**src/rtl/des_pkg.sv**
```systemverilog
// DES key-schedule constants: PC-1/PC-2 tables, decrypt rotate schedule, FSM encoding.
// Table entries use DES bit numbering (1 = MSB).
package des_pkg;
    localparam int KEY_W  = 64;
    localparam int CD_W   = 56;
    localparam int HALF_W = 28;
    localparam int SK_W   = 48;

    typedef enum logic {
        ST_IDLE = 1'b0,
        ST_RUN  = 1'b1
    } state_t;

    localparam byte unsigned PC1 [CD_W] = '{
        57, 49, 41, 33, 25, 17,  9,  1, 58, 50, 42, 34, 26, 18,
        10,  2, 59, 51, 43, 35, 27, 19, 11,  3, 60, 52, 44, 36,
        63, 55, 47, 39, 31, 23, 15,  7, 62, 54, 46, 38, 30, 22,
        14,  6, 61, 53, 45, 37, 29, 21, 13,  5, 28, 20, 12,  4
    };

    localparam byte unsigned PC2 [SK_W] = '{
        14, 17, 11, 24,  1,  5,  3, 28, 15,  6, 21, 10,
        23, 19, 12,  4, 26,  8, 16,  7, 27, 20, 13,  2,
        41, 52, 31, 37, 47, 55, 30, 40, 51, 45, 33, 48,
        44, 49, 39, 56, 34, 53, 46, 42, 50, 36, 29, 32
    };

    // Right-rotate amount needed to reach the CD of decrypt round r from round r-1
    localparam logic [1:0] RSHIFT_DEC [16] = '{
        2'd0, 2'd1, 2'd2, 2'd2, 2'd2, 2'd2, 2'd2, 2'd2,
        2'd1, 2'd2, 2'd2, 2'd2, 2'd2, 2'd2, 2'd2, 2'd1
    };

    function automatic logic [CD_W-1:0] pc1(input logic [KEY_W-1:0] k);
        logic [CD_W-1:0] r;
        r = '0;
        for (int i = 0; i < CD_W; i++) begin
            r[CD_W-1-i] = k[KEY_W - int'(PC1[i])];
        end
        return r;
    endfunction

    function automatic logic [SK_W-1:0] pc2(input logic [CD_W-1:0] cd);
        logic [SK_W-1:0] r;
        r = '0;
        for (int i = 0; i < SK_W; i++) begin
            r[SK_W-1-i] = cd[CD_W - int'(PC2[i])];
        end
        return r;
    endfunction
endpackage

```
**src/rtl/key_round_step_rev.sv**
```systemverilog
// Purpose: right-rotate each 28-bit half of CD by 0/1/2.
// Latency: combinational. Backpressure: none (pure function).
module key_round_step_rev
    import des_pkg::*;
(
    input  logic [CD_W-1:0] cd_in,
    input  logic [1:0]      amt,
    output logic [CD_W-1:0] cd_out
);
    logic [HALF_W-1:0] c_h, d_h;

    assign c_h = cd_in[CD_W-1:HALF_W];
    assign d_h = cd_in[HALF_W-1:0];

    always_comb begin
        cd_out = cd_in;
        case (amt)
            2'd1:    cd_out = {c_h[0],   c_h[HALF_W-1:1], d_h[0],   d_h[HALF_W-1:1]};
            2'd2:    cd_out = {c_h[1:0], c_h[HALF_W-1:2], d_h[1:0], d_h[HALF_W-1:2]};
            default: cd_out = cd_in;
        endcase
    end
endmodule

```
**src/rtl/des_key_sched_dec.sv**
```systemverilog
// Purpose: iterative DES decrypt key schedule, streams K16..K1 (optional KEY_PARITY_CHECK_EN adds parity_err).
// Latency: K16 valid the cycle after key accept, then one subkey per accepted beat.
// Backpressure: subkey held stable until subkey_ready; key_ready low while a stream is in flight.
module des_key_sched_dec
    import des_pkg::*;
#(
    parameter int NUM_ROUNDS = 16
) (
    input  logic             clk,
    input  logic             rst_n,
    input  logic [KEY_W-1:0] key_in,
    input  logic             key_valid,
    output logic             key_ready,
    output logic [SK_W-1:0]  subkey,
    output logic [3:0]       subkey_round,
    output logic             subkey_valid,
    input  logic             subkey_ready,
    output logic             subkey_last,
`ifdef KEY_PARITY_CHECK_EN
    output logic             parity_err,
`endif
    output logic             busy
);
    generate
        if (NUM_ROUNDS != 16) begin : g_bad_rounds
            $error("des_key_sched_dec: NUM_ROUNDS must be 16");
        end
    endgenerate

    localparam logic [3:0] LAST_ROUND = 4'(NUM_ROUNDS - 1);

    state_t          state_q, state_d;
    logic [CD_W-1:0] cd_q, cd_rot;
    logic [3:0]      round_q;
    logic [1:0]      rot_amt;
    logic            load, accept, final_beat;

    assign load       = key_valid & key_ready;
    assign accept     = subkey_valid & subkey_ready;
    assign final_beat = (round_q == LAST_ROUND);

    // The last step rotates by one more so CD wraps back to CD0 when the stream ends
    assign rot_amt = final_beat ? 2'd1 : RSHIFT_DEC[round_q + 4'd1];

    key_round_step_rev u_step (
        .cd_in  (cd_q),
        .amt    (rot_amt),
        .cd_out (cd_rot)
    );

    always_ff @(posedge clk or negedge rst_n) begin
        if (!rst_n) begin
            state_q <= ST_IDLE;
        end else begin
            state_q <= state_d;
        end
    end

    always_comb begin
        state_d = state_q;
        case (state_q)
            ST_IDLE: if (load)                state_d = ST_RUN;
            ST_RUN:  if (accept & final_beat) state_d = ST_IDLE;
            default:                          state_d = ST_IDLE;
        endcase
    end

    always_comb begin
        key_ready    = 1'b0;
        subkey_valid = 1'b0;
        busy         = 1'b0;
        case (state_q)
            ST_IDLE: key_ready = 1'b1;
            ST_RUN: begin
                subkey_valid = 1'b1;
                busy         = 1'b1;
            end
            default: key_ready = 1'b0;
        endcase
    end

    always_ff @(posedge clk or negedge rst_n) begin
        if (!rst_n) begin
            cd_q    <= '0;
            round_q <= '0;
        end else if (load) begin
            cd_q    <= pc1(key_in);
            round_q <= '0;
        end else if (accept) begin
            cd_q <= cd_rot;
            if (!final_beat) begin
                round_q <= round_q + 4'd1;
            end
        end
    end

`ifdef KEY_PARITY_CHECK_EN
    logic any_even;

    always_comb begin
        any_even = 1'b0;
        for (int b = 0; b < KEY_W / 8; b++) begin
            any_even = any_even | ~(^key_in[b*8 +: 8]);
        end
    end

    always_ff @(posedge clk or negedge rst_n) begin
        if (!rst_n) begin
            parity_err <= 1'b0;
        end else if (load) begin
            parity_err <= any_even;
        end
    end
`endif

    assign subkey       = pc2(cd_q);
    assign subkey_round = round_q;
    assign subkey_last  = subkey_valid & final_beat;
endmodule

```
**config.mk**
```make
export PLATFORM = asap7
export DESIGN_NAME = des_key_sched_dec
export DESIGN_NICKNAME = d
export VERILOG_FILES = /design/src/rtl/des_pkg.sv /design/src/rtl/key_round_step_rev.sv /design/src/rtl/des_key_sched_dec.sv
export SDC_FILE = /design/constraint.sdc
export NUM_CORES = 1
export LEC_CHECK = 0
export ABC_AREA = 1
export BUFFER_PORTS_ARGS = -buffer_cell BUFx2_ASAP7_75t_R
export CORE_MARGIN = 1.2
export CORE_UTILIZATION = 35
export CORNER = TC
export CTS_BUF_LIST = BUFx2_ASAP7_75t_R
export DETAILED_ROUTE_END_ITERATION = 16
export GPL_TIMING_DRIVEN = 0
export HOLD_SLACK_MARGIN = 5.0
export SYNTH_ARGS = -nofsm -noshare
export SYNTH_HDL_FRONTEND = slang
export SYNTH_SLANG_ARGS = --single-unit
```
**constraint.sdc**
```tcl
# times in ps, capacitances in fF
create_clock -name clk -period 315 [get_ports clk]
set_input_delay 47.25 -clock clk [delete_from_list [all_inputs] [get_ports clk]]
set_output_delay 47.25 -clock clk [all_outputs]
set_load 1 [all_outputs]
```
==> results of run 1 <==
## worst max path at each step
stage,startpoint,end,slack (ps),cells past startpoint
after floorplan,subkey_round[3]$_DFFE_PN0P_,cd_q[0]$_DFFE_PN0P_,59,7
after global placement,subkey_round[3]$_DFFE_PN0P_,cd_q[53]$_DFFE_PN0P_,42,7
after detailed placement,subkey_round[3]$_DFFE_PN0P_,cd_q[40]$_DFFE_PN0P_,38,7
after CTS,subkey_round[2]$_DFFE_PN0P_,subkey_last,8,5
after global routing,subkey_round[2]$_DFFE_PN0P_,subkey_last,3,5
final,subkey_round[2]$_DFFE_PN0P_,subkey_last,15,5
## routing by layer
layer	up-vias	share of wire [%]	track usage, %
M7	-	0	0
M5	0	3.4	2.06
M3	324	50	15.3
M1	2327	-	-
M2	3362	39	17.1
M4	68	7.5	2.04
M6	0	0	0
## metrics by stage
step                      hold WS [ps]  utilization, %  std cells  total power [µW]
after global placement            73.8            42.5        865              2030
final                             12.7            45.3        944              2170
after CTS                         10.3            44.9        938              2180
after detailed placement          74.1            42.5        865              2040
after global routing              6.94            45.3        944              2270
after floorplan                   26.1               -        642              1780
## critical path, cell delays in order (launching register included)
cell	delay [ps]
DFFASRHQNx1	81
NOR2x2	21
NAND2x1	21
NOR2x1	18
AND2x2	26
BUFx2	19
## area by class of cell
| type | count | area, µm² | area share (%) |
|---|---|---|---|
| sequential | 61 | 23.1 | 23.6 |
| multi-input combinational | 366 | 43.1 | 44.0 |
| clock inverter | 7 | 0.423 | 0.432 |
| buffer | 99 | 8.75 | 8.94 |
| inverter | 55 | 2.46 | 2.52 |
| tap | 108 | 3.15 | 3.22 |
| timing repair buffer | 178 | 13.5 | 13.8 |
| tie | 61 | 2.67 | 2.73 |
| clock buffer | 9 | 0.656 | 0.671 |
## cell usage after synthesis
cell type	number	share of area, %
AND2x2	4	0.45
AND2x4	1	0.19
AND3x1	1	0.11
AO21x1	2	0.23
AOI21x1	114	17
BUFx2	68	6.4
BUFx3	7	0.79
BUFx4f	9	1.4
BUFx5	3	0.45
BUFx6f	11	2.1
BUFx8	1	0.23
DFFASRHQNx1	61	30
INVx1	52	2.9
INVx2	2	0.15
INVx3	1	0.094
NAND2x1	53	6.0
NAND2x2	2	0.38
NAND3x1	56	12
NOR2x1	8	0.90
NOR2x2	1	0.19
OA21x2	1	0.13
OAI21x1	114	17
OR3x1	8	0.90
TIEHIx1	1	0.056
XOR2x2	1	0.21
## registers in the layout, indices dropped and copies added, names as in the netlist
name and cells:
cd_q 56, subkey_round 4, state_q 1
## repair_timing
action | 4_1_cts | 5_1_grt
setup buffers | 1 | 1
resized for setup | 0 | 0
hold buffers | 56 | 3
setup endpoints to repair | 1 | 1
pin swaps | 0 | 1
hold endpoints to repair | 56 | 17
## cells by family (layout without fill, tap and decap cells)
logic type / Yosys count / in the layout / synth area share, %
AND/OR/NAND/NOR: 134 / 134 / 20.7
buffers and inverters: 154 / 348 / 14.5
AO/OA/AOI/OAI: 231 / 231 / 34.7
flip-flops: 61 / 61 / 29.9
other: 1 / 61 / 0.0565
XOR/XNOR: 1 / 1 / 0.207
## power breakdown
group / internal [µW] / switching (µW) / total [µW] / leakage, µW
Sequential: 393 / 158 / 551 / 0.0105
Clock: 34.6 / 89.2 / 124 / 0.000998
Combinational: 677 / 814 / 1490 / 0.0572
Total: 1110 / 1060 / 2170 / 0.0687
==> results.yml, run 1 <==
run_status:
  status: "finished clean"
power:
  peakVddDrop_v: 0.00538
  p_per_area_mw_per_mm2: 22200
  p_leak_uw: 0.0687
clocking:
  cts_buffers: 9
  clk_latency_ps: 66
  cts-root-buf: "BUFx2"
  cts_tree: "done"
  cts.path.max_buffers: 2
  htreeDepth: 3
  path_clk_slew_ps: 37
  clock-sinks: 61
critical_path:
  worstSetupPathType: "register to output port"
  end_kind: "output port"
  crit_fanout: 4
  crit_arrival_ps: 253
  start_kind: "register"
  rr_startpoint: "subkey_round[3]$_DFFE_PN0P_"
  r2r-end: "cd_q[46]$_DFFE_PN0P_"
  r2r_slack_ps: 32
  rr_worst_depth: 7
  cp.required_ps: 268
timing:
  skew_ps: 6.58
  worst_pin_slew_ps: 84.8
  slew_violations: 0
  setup-violations-final: 0
  rsz0062_at_grt: "false"
  fmax_ghz: 3.33
  fin_crit_ps: 300
  finalCritPeriodShare_pct: 95.2
  tns_ps: 0
  setup_ws_ps: 15.0
  maxSlewHeadroom_pct: 73.5
  final_hold_viol_count: 0
detailed_routing:
  wire_per_inst_um: 1.92
  drc_errors: 0
  vias: 6081
  dr.pass1.iters: 3
  drt_iter0_drc: 91
  ant_nets: 0
  dr_wl_m3_um: 901
  totalWireLength_mm: 1.81
  via_per_inst: 6.44
  wl_m4_um: 135
  wl_m2_um: 712
layout:
  drive_above_1_share_pct: 36.6
  final.fill_count: 1163
  final_area_um2: 97.8
  area_growth_pct: 26.3
  layout_commonest_cell: "BUFx2"
  finalNetCount: 899
  final_cell_mix: "BUFx2, AOI21x1, OAI21x1"
  insertedDiodeCount: 0
placed_design:
  dp_slack_ps: 38.1
  place_congestion: 0.543
  place_area_um2: 91.6
  hpwl_mm: 1.36
  portBuffers: 115
synthesis:
  yosysSeqAreaShare_pct: 29.9
  synth_seq_cells: 61
  syn_area_per_cell_um2: 0.133
  synth_area_um2: 77.4
  ys_warn_count: 1
  syn_inst: 582
  ys_types: 25
die:
  pin_count: 124
  rows: 54
  core-area_um2: 216
  die_w_um: 17.3
  die_h_um: 17.3
  start_util_pct: 35.9
  die_area_um2: 298
global_route:
  grt_max_degree: 62
  grt_pass1_vias: 5999
  grt_use_total_pct: 7.49
  grt_pass1_wl_mm: 2.92
  grt.overflow.total: 0
worst_hold_path:
  hp-class: "input pin to register"
  min_path_cells: 4
  hold_start: "key_in[46]"
  holdPathEnd: "cd_q[42]$_DFFE_PN0P_"
run:
  max-cap-violations: 0
Power figures use the tool's default switching activity.
==> run 2, diff against run 1 <==
--- a/config.mk
+++ b/config.mk
@@ -14,6 +14,7 @@
 export DETAILED_ROUTE_END_ITERATION = 16
 export GPL_TIMING_DRIVEN = 0
 export HOLD_SLACK_MARGIN = 5.0
+export PLACE_DENSITY = 0.66
 export SYNTH_ARGS = -nofsm -noshare
 export SYNTH_HDL_FRONTEND = slang
 export SYNTH_SLANG_ARGS = --single-unit
==> results.yml, run 2 (synthesis results as in run 1) <==
run_status:
  status: "finished clean"
layout:
  fin_cells: 941
  largest_register_ff_count: 56
  layout_commonest_cell: "BUFx2"
  insertedDiodeCount: 0
  drive_above_1_share_pct: 36.4
  area_growth_pct: 26.1
  final_util_pct: 45.3
  largest-register: "cd_q"
  final_cell_mix: "BUFx2, AOI21x1, OAI21x1"
  finalNetCount: 897
  final_area_um2: 97.6
critical_path:
  path_delay_family: "simple AND/OR/NAND/NOR gates"
  cp.depth: 5
  start_kind: "register"
  rr_worst_depth: 7
  r2r_slack_ps: 35
  cp.required_ps: 268
  r2r-end: "cd_q[54]$_DFFE_PN0P_"
  rr_startpoint: "subkey_round[3]$_DFFE_PN0P_"
  crit_arrival_ps: 251
  critPathMaxStageDelay_ps: 81
  worstSetupPathType: "register to output port"
  critPathLaunch: "subkey_round[2]$_DFFE_PN0P_"
  endpoint: "subkey_last"
  crit_fanout: 4
  cp_slowest_cell: "DFFASRHQNx1"
  worst-path-buf-inv: 1
  crit_chain: "NOR2x2, NAND2x1, NOR2x1, AND2x2, BUFx2"
  end_kind: "output port"
die:
  rows: 54
  core-area_um2: 216
  start_util_pct: 35.9
  die_w_um: 17.3
  pin_count: 124
  die_area_um2: 298
  die_h_um: 17.3
global_route:
  grt.overflow.total: 0
  grt_pass1_wl_mm: 2.97
  grt_max_degree: 62
  grt_pass1_vias: 5918
  grt_use_total_pct: 7.62
power:
  p_leak_uw: 0.0685
  p_per_area_mw_per_mm2: 22200
  peakVddDrop_v: 0.00507
timing:
  fmax_ghz: 3.36
  finalCritPeriodShare_pct: 94.6
  maxSlewHeadroom_pct: 77.1
  worst_pin_slew_ps: 73.3
  fin_crit_ps: 298
  setup-violations-final: 0
  rsz0062_at_grt: "false"
  slew_violations: 0
  skew_ps: 6.80
  tns_ps: 0
  final_hold_viol_count: 0
placed_design:
  placed_cells: 865
  place_area_um2: 91.6
  portBuffers: 115
  hpwl_mm: 1.33
  place_congestion: 0.522
detailed_routing:
  ant_nets: 0
  wl_m4_um: 112
  wl_m2_um: 766
  drt_iter0_drc: 94
  drc_errors: 0
  dr_wl_m3_um: 857
  via_per_inst: 6.36
  totalWireLength_mm: 1.82
  vias: 5988
  dr.pass1.iters: 3
  wire_per_inst_um: 1.93
clocking:
  cts-root-buf: "BUFx2"
  cts_tree: "done"
  clk_latency_ps: 65
  cts.path.max_buffers: 2
  cts_resized: 0
  cts_buffers: 9
  htreeDepth: 3
  clock-sinks: 61
  path_clk_slew_ps: 34
worst_hold_path:
  hp-class: "input pin to asynchronous set/reset pin"
run:
  max-cap-violations: 0
## run 2: through the flow
stage / hold WS (ps) / power, µW / worst slack (ps)
3_3_place_gp: 73.9 / 2030 / 39.5
2_1_floorplan: 26.1 / 1780 / 58.8
4_1_cts: 11.6 / 2180 / 11.0
3_5_place_dp: 73.9 / 2040 / 38.1
5_1_grt: 7.87 / 2270 / 0.474
6_report: 14.9 / 2170 / 17.0
## run 2: final cells by class
class                      instances  area, µm²
tie                               61       2.67
multi-input combinational        366       43.1
sequential                        61       23.1
inverter                          55       2.46
tap                              108       3.15
timing repair buffer             176       13.3
clock inverter                     3      0.190
fill                            1181        118
buffer                            99       8.75
clock buffer                      12      0.875
## run 2: layer usage
metal  vias to the layer above  GRT usage [%]  part of all wire [%]
M1                        2322              -                     -
M2                        3344           18.1                    42
M3                         246           14.7                    47
M4                          76           1.78                   6.2
M5                           0           2.66                   4.2
M6                           0              0                     0
M7                           -              0                     0
## run 2: worst min-delay path: cells and delay by family
family,cells,cell delay [ps]
buffers and inverters,3,64
## run 2: what timing repair did
action / 4_1_cts / 5_1_grt
hold endpoints to repair: 56 / 6
hold buffers: 56 / 2
setup buffers: 1 / 0
endpoints found under the setup margin: 1 / 0
## run 2: report_power, final
group | switching, µW | internal (µW) | total [µW]
sequential | 158 | 393 | 552
combinational | 813 | 675 | 1490
clock | 84.8 | 40.7 | 125
total | 1060 | 1110 | 2170
## run 2: worst min path at each step
stage                from              endpoint  depth (start not counted)
2_1_floorplan       rst_n   cd_q[0]$_DFFE_PN0P_                          0
3_3_place_gp   key_in[19]   cd_q[9]$_DFFE_PN0P_                          3
3_5_place_dp    key_in[3]  cd_q[11]$_DFFE_PN0P_                          3
4_1_cts        key_in[46]  cd_q[42]$_DFFE_PN0P_                          4
5_1_grt        key_in[13]  cd_q[38]$_DFFE_PN0P_                          4
6_report            rst_n  cd_q[37]$_DFFE_PN0P_                          3
==> run 3, diff against run 2 <==
--- a/config.mk
+++ b/config.mk
@@ -5,7 +5,7 @@
 export SDC_FILE = /design/constraint.sdc
 export NUM_CORES = 1
 export LEC_CHECK = 0
-export ABC_AREA = 1
+export ABC_AREA = 0
 export BUFFER_PORTS_ARGS = -buffer_cell BUFx2_ASAP7_75t_R
 export CORE_MARGIN = 1.2
 export CORE_UTILIZATION = 35
@@ -14,7 +14,7 @@
 export DETAILED_ROUTE_END_ITERATION = 16
 export GPL_TIMING_DRIVEN = 0
 export HOLD_SLACK_MARGIN = 5.0
-export PLACE_DENSITY = 0.66
+export PLACE_DENSITY = 0.67
 export SYNTH_ARGS = -nofsm -noshare
 export SYNTH_HDL_FRONTEND = slang
 export SYNTH_SLANG_ARGS = --single-unit
==> constraint.sdc (replaced) <==
# times in ps, capacitances in fF
create_clock -name clk -period 310 [get_ports clk]
set_input_delay 46.5 -clock clk [delete_from_list [all_inputs] [get_ports clk]]
set_output_delay 46.5 -clock clk [all_outputs]
set_load 1 [all_outputs]
==> results.yml, run 3 <==
layout:
  largest_register_ff_count: 56
  final_util_pct: 45.8
  area_growth_pct: 27.0
  fin_cells: 750
  largest-register: "cd_q"
  insertedDiodeCount: 0
  drive_above_1_share_pct: 36.2
  finalNetCount: 721
  layout_commonest_cell: "BUFx2"
  final_cell_mix: "BUFx2, OR3x1, DFFASRHQNx1, TIEHIx1, INVx1"
  final.fill_count: 888
power:
  peakVddDrop_v: 0.00527
  power.switching_uw: 650
  p_per_area_mw_per_mm2: 23900
  p_leak_uw: 0.0477
  seqPwrFrac_pct: 25.6
  p_sw_share_pct: 37.8
  fin_total_pwr_uw: 1720
  intPower_uw: 1070
  clkPwrFrac_pct: 7.3
  comb_power_share_pct: 67.1
timing:
  rsz0062_at_grt: "false"
  fin_crit_ps: 294
  tns_ps: 0
  slew_violations: 0
  skew_ps: 5.76
  maxSlewHeadroom_pct: 11.6
  worst_pin_slew_ps: 283
  final_hold_viol_count: 0
  setup-violations-final: 0
  finalCritPeriodShare_pct: 95.0
  fmax_ghz: 3.40
clocking:
  cts_buffers: 9
  path_clk_slew_ps: 33
  clk_latency_ps: 66
  cts-root-buf: "BUFx2"
  clock-sinks: 61
  htreeDepth: 3
  cts_tree: "done"
  cts_resized: 0
  cts.path.max_buffers: 2
global_route:
  grt_use_total_pct: 7.92
  grt_max_degree: 62
  grt.overflow.total: 0
  grt_pass1_wl_mm: 2.32
  grt_pass1_vias: 4678
critical_path:
  end_kind: "output port"
  worstSetupPathType: "register to output port"
  start_kind: "register"
  cp.required_ps: 264
  crit_fanout: 4
  crit_arrival_ps: 248
synthesis:
  syn_inst: 461
  yosysMostFrequentCell: "OR3x1"
  synth_seq_cells: 61
  async_reset_ff_share_pct: 100
  yosys-top-cells-count: "OR3x1, BUFx2, DFFASRHQNx1"
  synth_ff_type: "DFFASRHQNx1"
  synthTopCellsByArea: "DFFASRHQNx1, OR3x1, AO32x1"
  yosys.area.top_type: "DFFASRHQNx1"
  yosysSeqAreaShare_pct: 40.9
  ys_types: 20
  syn_area_per_cell_um2: 0.123
  yosysTopAreaCellShare_pct: 40.9
  ys_warn_count: 1
  synth_area_um2: 56.5
die:
  die_h_um: 15.1
  core-area_um2: 157
  pin_count: 124
  rows: 46
  die_w_um: 15.1
  start_util_pct: 36.0
  die_area_um2: 228
detailed_routing:
  ant_nets: 0
  drc_errors: 0
  via_per_inst: 6.73
  dr.pass1.iters: 3
  totalWireLength_mm: 1.49
  drt_iter0_drc: 166
  vias: 5045
  wire_per_inst_um: 1.98
placed_design:
  place_congestion: 0.559
  hpwl_mm: 1.09
  placed_cells: 728
  portBuffers: 115
worst_hold_path:
  hp-class: "input pin to register"
run:
  max-cap-violations: 0
run_status:
  status: "finished clean"
run 3: changes by cell type in the layout (fill, tap and decap cells not counted), moves of 5 or more:
cell	delta
AO21x1	+55
AO32x1	+57
AOI21x1	-113
BUFx2	-46
BUFx4f	-9
BUFx6f	-5
INVx1	+8
NAND2x1	-50
NAND3x1	-56
NOR2x1	-5
OAI21x1	-114
OR3x1	+106
run 3: cell type report:
type / instances / area, µm² / share of cell area [%]
Multi-Input combinational cell: 247 / 23.5 / 32.8
Sequential cell: 61 / 23.1 / 32.2
Timing Repair Buffer: 121 / 8.88 / 12.4
Buffer: 91 / 7.14 / 9.95
Inverter: 61 / 2.70 / 3.76
Tap cell: 92 / 2.68 / 3.74
Tie cell: 61 / 2.67 / 3.71
Clock buffer: 10 / 0.729 / 1.02
Clock inverter: 6 / 0.365 / 0.508
run 3: logic make-up after synthesis:
group           Yosys count  share of synthesized area (%)
buf+inv                 152                           17.4
simple gates            128                           19.9
compound gates          119                           21.8
flops                    61                           40.9
other cells               1                         0.0774
run 3: worst paths after layout:
kind	slack (ps)	end	depth (start not counted)	from
setup reg to reg	20	cd_q[36]$_DFFE_PN0P_	8	subkey_round[0]$_DFFE_PN0P_
hold / removal	17	cd_q[3]$_DFFE_PN0P_	3	key_in[36]
hold reg to reg	69	cd_q[47]$_DFFE_PN0P_	2	cd_q[47]$_DFFE_PN0P_
min in group asynchronous	35	state_q$_DFF_PN0_	1	rst_n
setup / recovery	16	subkey_last	4	subkey_round[0]$_DFFE_PN0P_
max in group asynchronous	219	cd_q[48]$_DFFE_PN0P_	1	rst_n
run 3: through the flow:
step	hold slack (ps)	instance area, µm²	worst slack (ps)
finish	16.6	71.8	15.6
floorplan	25.3	59.2	58.6
global route	8.71	71.8	3.27
CTS	13.5	71.5	1.02
detailed placement	70.7	70.2	33.3
global placement	70.1	70.2	35.4
run 3: power groups by stage:
stage | registers (µW) | clock network [µW] | logic (µW)
6_report | 440 | 126 | 1150
5_1_grt | 447 | 136 | 1210
4_1_cts | 442 | 127 | 1140
3_5_place_dp | 450 | 0 | 1140
3_3_place_gp | 448 | 0 | 1130
2_1_floorplan | 444 | 0 | 911
run 3: per-layer routing:
layer | track usage, % | up-vias | share of wire (%) | routed length [µm]
M1 | - | 1911 | - | -
M2 | 17.7 | 2715 | 38 | 558
M3 | 15.4 | 351 | 48 | 714
M4 | 3.26 | 68 | 11 | 157
M5 | 2.25 | 0 | 3.8 | 56
M6 | 0 | 0 | 0 | 0
M7 | 0 | - | 0 | 0
run 3: what timing repair did:
item / CTS / global route
endpoints found under the setup margin: 0 / 1
hold buffers: 2 / 0
endpoints found under the hold margin: 2 / 0
setup buffers: 0 / 4
run 3: critical path, cell delays in order, from the launching register on:
cell	delay, ps
DFFASRHQNx1	76
OR2x2	33
OR3x1	38
NOR2x1	14
BUFx2	21
